File: config.mk
export PLATFORM = ihp-sg13g2
export DESIGN_NAME = centroid_overlay
export DESIGN_NICKNAME = d
export VERILOG_FILES = /design/src/rtl/vp_pkg.sv /design/src/rtl/seq_div.sv /design/src/rtl/centroid_overlay.sv
export SDC_FILE = /design/constraint.sdc
export NUM_CORES = 1
export LEC_CHECK = 0
export BUFFER_PORTS_ARGS = -buffer_cell sg13g2_buf_2
export CAP_MARGIN = 20
export CORE_MARGIN = 20
export CORE_UTILIZATION = 60
export DETAILED_ROUTE_END_ITERATION = 7
export PLACE_DENSITY = 0.81
export RECOVER_POWER = 100
export SETUP_SLACK_MARGIN = 0.3
export SKIP_LAST_GASP = 1
export SLEW_MARGIN = 10
export SYNTH_ARGS = -nofsm -noshare
export SYNTH_HDL_FRONTEND = slang
export SYNTH_SLANG_ARGS = --single-unit
export TNS_END_PERCENT = 20
File: constraint.sdc
create_clock -name clk -period 2.45 [get_ports clk]
set_clock_uncertainty 0.15 [all_clocks]
set_input_delay 0.245 -clock clk [delete_from_list [all_inputs] [get_ports clk]]
set_output_delay 0.245 -clock clk [all_outputs]
set_load 0.05 [all_outputs]
File: src/rtl/vp_pkg.sv
// Shared widths, FSM encoding and helpers for the centroid overlay pipeline.
// Coordinates are 11 bit; the pixel-count and moment accumulators are 20 and 32 bit.
package vp_pkg;

    localparam int COORD_W = 11;
    localparam int M00_W   = 20;
    localparam int MOM_W   = 32;

    typedef enum logic [1:0] {
        ST_IDLE  = 2'd0,
        ST_DIV_X = 2'd1,
        ST_DIV_Y = 2'd2,
        ST_DONE  = 2'd3
    } cent_state_t;

    // Counter increment that sticks at max_v instead of wrapping
    function automatic logic [COORD_W-1:0] sat_inc(input logic [COORD_W-1:0] v,
                                                   input logic [COORD_W-1:0] max_v);
        return (v >= max_v) ? max_v : v + 1'b1;
    endfunction

endpackage

File: src/rtl/seq_div.sv
// Restoring divider, one quotient bit per clock, MOM_W cycles per division.
// A new start aborts any division in flight; done pulses for one cycle.
module seq_div
    import vp_pkg::*;
#(
    parameter int QW = COORD_W
) (
    input  logic             clk,
    input  logic             rst_n,
    input  logic             start,
    input  logic [MOM_W-1:0] dividend,
    input  logic [MOM_W-1:0] divisor,
    output logic             busy,
    output logic             done,
    output logic [QW-1:0]    quotient
);

    localparam int CNT_W = $clog2(MOM_W + 1);

    logic [MOM_W-1:0] rem_reg;
    logic [MOM_W-1:0] quo_reg;
    logic [MOM_W-1:0] dvs_reg;
    logic [CNT_W-1:0] cnt_reg;
    logic             busy_reg;
    logic             done_reg;
    logic [MOM_W:0]   rem_shift;
    logic [MOM_W:0]   diff;

    // Dividend bits shift out of the quotient register into the partial remainder
    assign rem_shift = {rem_reg, quo_reg[MOM_W-1]};
    assign diff      = rem_shift - {1'b0, dvs_reg};

    always_ff @(posedge clk or negedge rst_n) begin
        if (!rst_n) begin
            rem_reg  <= '0;
            quo_reg  <= '0;
            dvs_reg  <= '0;
            cnt_reg  <= '0;
            busy_reg <= 1'b0;
            done_reg <= 1'b0;
        end else if (start) begin
            rem_reg  <= '0;
            quo_reg  <= dividend;
            dvs_reg  <= divisor;
            cnt_reg  <= CNT_W'(MOM_W);
            busy_reg <= 1'b1;
            done_reg <= 1'b0;
        end else if (busy_reg) begin
            quo_reg <= {quo_reg[MOM_W-2:0], ~diff[MOM_W]};
            rem_reg <= diff[MOM_W] ? rem_shift[MOM_W-1:0] : diff[MOM_W-1:0];
            cnt_reg <= cnt_reg - 1'b1;
            if (cnt_reg == CNT_W'(1)) begin
                busy_reg <= 1'b0;
                done_reg <= 1'b1;
            end
        end else begin
            done_reg <= 1'b0;
        end
    end

    assign busy     = busy_reg;
    assign done     = done_reg;
    assign quotient = quo_reg[QW-1:0];

endmodule

File: src/rtl/centroid_overlay.sv
// Per-frame centroid of foreground pixels, computed after each v_sync rise and
// drawn as a cross (row y_c, column x_c) over the 1-cycle delayed video.
module centroid_overlay
    import vp_pkg::*;
#(
    parameter int          IMG_W      = 1280,
    parameter int          IMG_H      = 720,
    parameter logic [23:0] MARK_COLOR = 24'hFF0000
) (
    input  logic               clk,
    input  logic               rst_n,
    input  logic [23:0]        pixel_in,
    input  logic               de_in,
    input  logic               h_sync_in,
    input  logic               v_sync_in,
    output logic [23:0]        pixel_out,
    output logic               de_out,
    output logic               h_sync_out,
    output logic               v_sync_out,
    output logic [COORD_W-1:0] x_c,
    output logic [COORD_W-1:0] y_c,
    output logic               c_valid
);

    localparam logic [COORD_W-1:0] X_MAX  = COORD_W'(IMG_W - 1);
    localparam logic [COORD_W-1:0] Y_MAX  = COORD_W'(IMG_H - 1);
    localparam logic [COORD_W-1:0] X_INIT = COORD_W'(IMG_W / 2);
    localparam logic [COORD_W-1:0] Y_INIT = COORD_W'(IMG_H / 2);

    logic [COORD_W-1:0] x_reg, y_reg, y_pix;
    logic               de_prev_reg, vs_prev_reg;
    logic               vs_rise, de_fall, fg;
    logic [M00_W-1:0]   m00_reg, m00_eff, lat_m00_reg;
    logic [MOM_W-1:0]   m10_reg, m01_reg, lat_m01_reg;
    logic               armed_reg;
    cent_state_t        state_reg, state_next;
    logic               div_start, div_busy, div_done;
    logic [MOM_W-1:0]   div_dividend, div_divisor;
    logic [COORD_W-1:0] div_quot;
    logic [COORD_W-1:0] qx_reg, x_c_reg, y_c_reg;
    logic [23:0]        pixel_out_reg;
    logic               de_out_reg, hs_out_reg, vs_out_reg;

    assign vs_rise = v_sync_in & ~vs_prev_reg;
    assign de_fall = ~de_in & de_prev_reg;
    // A pixel coincident with the v_sync rise belongs to the new frame, i.e. row 0
    assign y_pix   = vs_rise ? '0 : y_reg;
    assign fg      = de_in & (pixel_in[7:0] != 8'd0);
    // Until the first v_sync rise after reset the frame is partial and never reported
    assign m00_eff = armed_reg ? m00_reg : '0;

    always_ff @(posedge clk or negedge rst_n) begin
        if (!rst_n) begin
            x_reg       <= '0;
            y_reg       <= '0;
            de_prev_reg <= 1'b0;
            vs_prev_reg <= 1'b0;
        end else begin
            de_prev_reg <= de_in;
            vs_prev_reg <= v_sync_in;
            if (de_in)
                x_reg <= sat_inc(x_reg, X_MAX);
            else if (de_fall)
                x_reg <= '0;
            if (vs_rise)
                y_reg <= '0;
            else if (de_fall)
                y_reg <= sat_inc(y_reg, Y_MAX);
        end
    end

    always_ff @(posedge clk or negedge rst_n) begin
        if (!rst_n) begin
            m00_reg     <= '0;
            m10_reg     <= '0;
            m01_reg     <= '0;
            lat_m00_reg <= '0;
            lat_m01_reg <= '0;
            armed_reg   <= 1'b0;
        end else if (vs_rise) begin
            lat_m00_reg <= m00_eff;
            lat_m01_reg <= m01_reg;
            armed_reg   <= 1'b1;
            m00_reg     <= fg ? M00_W'(1) : '0;
            m10_reg     <= fg ? MOM_W'(x_reg) : '0;
            m01_reg     <= fg ? MOM_W'(y_pix) : '0;
        end else if (fg) begin
            m00_reg <= m00_reg + 1'b1;
            m10_reg <= m10_reg + MOM_W'(x_reg);
            m01_reg <= m01_reg + MOM_W'(y_pix);
        end
    end

    always_ff @(posedge clk or negedge rst_n) begin
        if (!rst_n)
            state_reg <= ST_IDLE;
        else
            state_reg <= state_next;
    end

    // x division takes its operands straight from the accumulators on the v_sync rise
    always_comb begin
        state_next   = state_reg;
        div_start    = 1'b0;
        div_dividend = lat_m01_reg;
        div_divisor  = MOM_W'(lat_m00_reg);
        if (vs_rise) begin
            div_dividend = m10_reg;
            div_divisor  = MOM_W'(m00_eff);
            if (m00_eff != '0) begin
                state_next = ST_DIV_X;
                div_start  = 1'b1;
            end else begin
                state_next = ST_IDLE;
            end
        end else begin
            case (state_reg)
                ST_IDLE: state_next = ST_IDLE;
                ST_DIV_X: begin
                    if (div_done) begin
                        state_next = ST_DIV_Y;
                        div_start  = 1'b1;
                    end else if (!div_busy) begin
                        state_next = ST_IDLE;
                    end
                end
                ST_DIV_Y: begin
                    if (div_done)
                        state_next = ST_DONE;
                    else if (!div_busy)
                        state_next = ST_IDLE;
                end
                ST_DONE: state_next = ST_IDLE;
                default: state_next = ST_IDLE;
            endcase
        end
    end

    seq_div #(
        .QW(COORD_W)
    ) u_div (
        .clk      (clk),
        .rst_n    (rst_n),
        .start    (div_start),
        .dividend (div_dividend),
        .divisor  (div_divisor),
        .busy     (div_busy),
        .done     (div_done),
        .quotient (div_quot)
    );

    always_ff @(posedge clk or negedge rst_n) begin
        if (!rst_n) begin
            qx_reg  <= '0;
            x_c_reg <= X_INIT;
            y_c_reg <= Y_INIT;
        end else begin
            if (state_reg == ST_DIV_X && state_next == ST_DIV_Y)
                qx_reg <= div_quot;
            if (state_next == ST_DONE) begin
                x_c_reg <= qx_reg;
                y_c_reg <= div_quot;
            end
        end
    end

    always_ff @(posedge clk or negedge rst_n) begin
        if (!rst_n) begin
            pixel_out_reg <= '0;
            de_out_reg    <= 1'b0;
            hs_out_reg    <= 1'b0;
            vs_out_reg    <= 1'b0;
        end else begin
            pixel_out_reg <= (de_in && (x_reg == x_c_reg || y_pix == y_c_reg)) ? MARK_COLOR : pixel_in;
            de_out_reg    <= de_in;
            hs_out_reg    <= h_sync_in;
            vs_out_reg    <= v_sync_in;
        end
    end

    assign pixel_out  = pixel_out_reg;
    assign de_out     = de_out_reg;
    assign h_sync_out = hs_out_reg;
    assign v_sync_out = vs_out_reg;
    assign x_c        = x_c_reg;
    assign y_c        = y_c_reg;
    assign c_valid    = (state_reg == ST_DONE);

endmodule

==> reports/results.ini <==
[setup_path]
critPathKind = flop to flop
setup.worst_path.end = m10_reg[31]$_DFFE_PN0P_
worstPathRequired_ns = 2.49
r2r_slack_ns = 0.20
critical_path_arrival_ns = 2.29
cp-startpoint = m10_reg[0]$_DFFE_PN0P_
r2r-start = m10_reg[0]$_DFFE_PN0P_
startpoint_type = flop
cp_max_fo = 5
r2r_cells = 12
end_kind = flop
r2r-end = m10_reg[31]$_DFFE_PN0P_

[logic_synthesis]
syn-num-nets = 1982
avgSynthCellArea_sq_um = 16.1
ys_warn_count = 1
synth_seq_area_share = 0.487
ys_ff_latch = 312
synthMuxAreaShare = 0.0451
synth_cell_types = 37
synth-xor-area-share = 0.0555
synthCells = 1953
yosys.area_share.simple = 0.198
synth_compound_area_frac = 0.132
synth_comb_area_leader = simple AND/OR/NAND/NOR gates
syn_area_sq_um = 31400
synth_top_flop_cell = dfrbpq_1

[routing]
ant_nets = 0
wirelength_mm = 57.2
first_pass_iters = 5
drc = 0
drt_iter0_drc = 876
wl_per_cell_um = 27.0
vias = 13987
vias_per_cell = 6.61

[timing]
fmax_ghz = 0.445
finalCritPeriodShare = 0.917
whs_ns = 0.113
fin_setup_tns_ns = 0
rsz0062_at_grt = true
maxSlewHeadroom = 0.784
fin_crit_ns = 2.25
worst_pin_slew_ns = 0.542
drv_fanout = 0
setup_viol = 0
maxSlewViolCount = 0
hold_viol = 0

[die]
coreArea_sq_um = 51000
num_rows = 59
dieArea_sq_um = 72200
nWellTaps = 0
die_w_um = 269
start_util = 0.616
num_io_pins = 79
fp.dieH_um = 269

[grt]
grt_usage = 0.101
grt_pass1_vias = 13559
antenna_found_initial = 0
grt_overflow = 0
grt_max_degree = 9
grt_pass1_wl_mm = 90.0

[clock_network]
clk_latency_ns = 0.31
clock_sinks = 312
clkSlewWorstSetupHoldPaths_ns = 0.03
htree_levels = 3
numCtsBuffers = 48
root_buffer = buf_8
cts_tree = done
cts_buffer_depth = 3

[power]
p_leak_nw = 1260
power_density_nw_per_um2 = 503
max-vdd-ir-drop_mv = 7.43

[placed_design]
port_buffers = 78
dpl.hpwl_mm = 41.9
placed_area_sq_um = 31600
dp.cells = 1997
gp_congestion = 0.523

[hold_path]
worst_hold_path_type = input port to flop
min_from = de_in

[cells_and_area]
drive_gt1_frac = 0.0595
area_growth_pct = 9.86
final_cell_area_sq_um = 34500
n_antenna_cell = 0
nets = 2146
num-fill-cells = 2348
final_cells = 2116
fin_util = 0.676

[status]
status = complete, no violations

[run]
cap_violations = 0

cells in the mapped netlist (45+ instances only):
cell | n | area (sq um)
a21oi_1 | 138 | 1250
and2_1 | 75 | 680
buf_1 | 199 | 1440
dfrbpq_1 | 312 | 15300
inv_1 | 82 | 446
mux2_1 | 78 | 1420
nand2_1 | 110 | 798
nand2b_1 | 77 | 699
nand3_1 | 80 | 726
nor2_1 | 156 | 1130
nor3_1 | 46 | 417
o21ai_1 | 175 | 1590
xnor2_1 | 75 | 1090
xor2_1 | 45 | 653
cell type report:
| type | count | area, sq um | share of cell area |
|---|---|---|---|
| flip-flops and latches | 312 | 15300 | 0.444 |
| multi-input cells | 1308 | 13600 | 0.395 |
| repair buffers | 364 | 3090 | 0.0896 |
| clock buffers | 49 | 2030 | 0.0588 |
| inverters | 83 | 452 | 0.0131 |
power by group:
part	internal (W)	switching, W
Clock	0.00263	0.00145
Sequential	0.00839	0.000644
Combinational	0.00185	0.00236
cells by family after synthesis:
logic type	Yosys count
AND/OR/NAND/NOR	699
AO/OA/AOI/OAI	411
buffers and inverters	333
flip-flops	312
XOR/XNOR	120
multiplexers	78
cell usage in the layout, fill, tap and decap left out, types with 14 or more instances in the layout:
cell,synthesis,layout
a21o_1,38,38
a21oi_1,138,137
a221oi_1,39,39
a22oi_1,17,17
and2_1,75,75
and3_1,14,14
buf_1,199,295
buf_16,1,40
buf_2,28,31
buf_8,7,16
dfrbpq_1,312,305
dlygate4sd3_1,0,27
inv_1,82,83
mux2_1,78,78
nand2_1,110,105
nand2b_1,77,76
nand3_1,80,80
nand4_1,25,25
nor2_1,156,157
nor2b_1,28,26
nor3_1,46,45
nor4_1,25,20
o21ai_1,175,175
or2_1,18,18
xnor2_1,75,75
xor2_1,45,45
timing repair:
action / in CTS / in global routing
hold buffers: 27 / 0
resized for setup: 5 / 41
endpoints found under the setup margin: 48 / 112
endpoints found under the hold margin: 27 / 0
pin swaps: 7 / 34
setup buffers: 10 / 33
worst min-delay path by stage:
stage | end | cells after the start
3_3_place_gp | x_c[7]$_DFFE_PN1P_ | 1
5_1_grt | de_out$_DFF_PN0_ | 2
4_1_cts | x_reg[8]$_DFFE_PN0P_ | 3
3_5_place_dp | x_c[7]$_DFFE_PN1P_ | 1
2_1_floorplan | x_c[7]$_DFFE_PN1P_ | 1
6_report | de_out$_DFF_PN0_ | 2
through the flow:
stage / power (W) / worst slack [ns]
floorplan: 0.0121 / 0.308
global route: 0.0181 / 0.0862
detailed placement: 0.0130 / 0.0361
finish: 0.0173 / 0.204
CTS: 0.0172 / 0.248
global placement: 0.0128 / 0.154
layer usage:
layer | GRT usage | routed length, um | part of all wire | vias up
Metal4 | 0.00172 | 2530 | 0.044 | 4
Metal1 | - | - | - | 7120
Metal2 | 0.260 | 30600 | 0.53 | 6423
Metal3 | 0.152 | 24000 | 0.42 | 440
Metal5 | 0 | 80 | 0.0014 | -
worst max-delay path, stage by stage (launching register included):
cell and delay [ns]:
dfrbpq_1 0.22, a21o_1 0.15, a221oi_1 0.09, o21ai_1 0.12, buf_1 0.14, a21oi_1 0.11
nor4_1 0.25, o21ai_1 0.12, buf_4 0.10, nor4_2 0.26, nand4_1 0.21, xor2_1 0.14
nor2_2 0.05
Power figures use the tool's default switching activity.
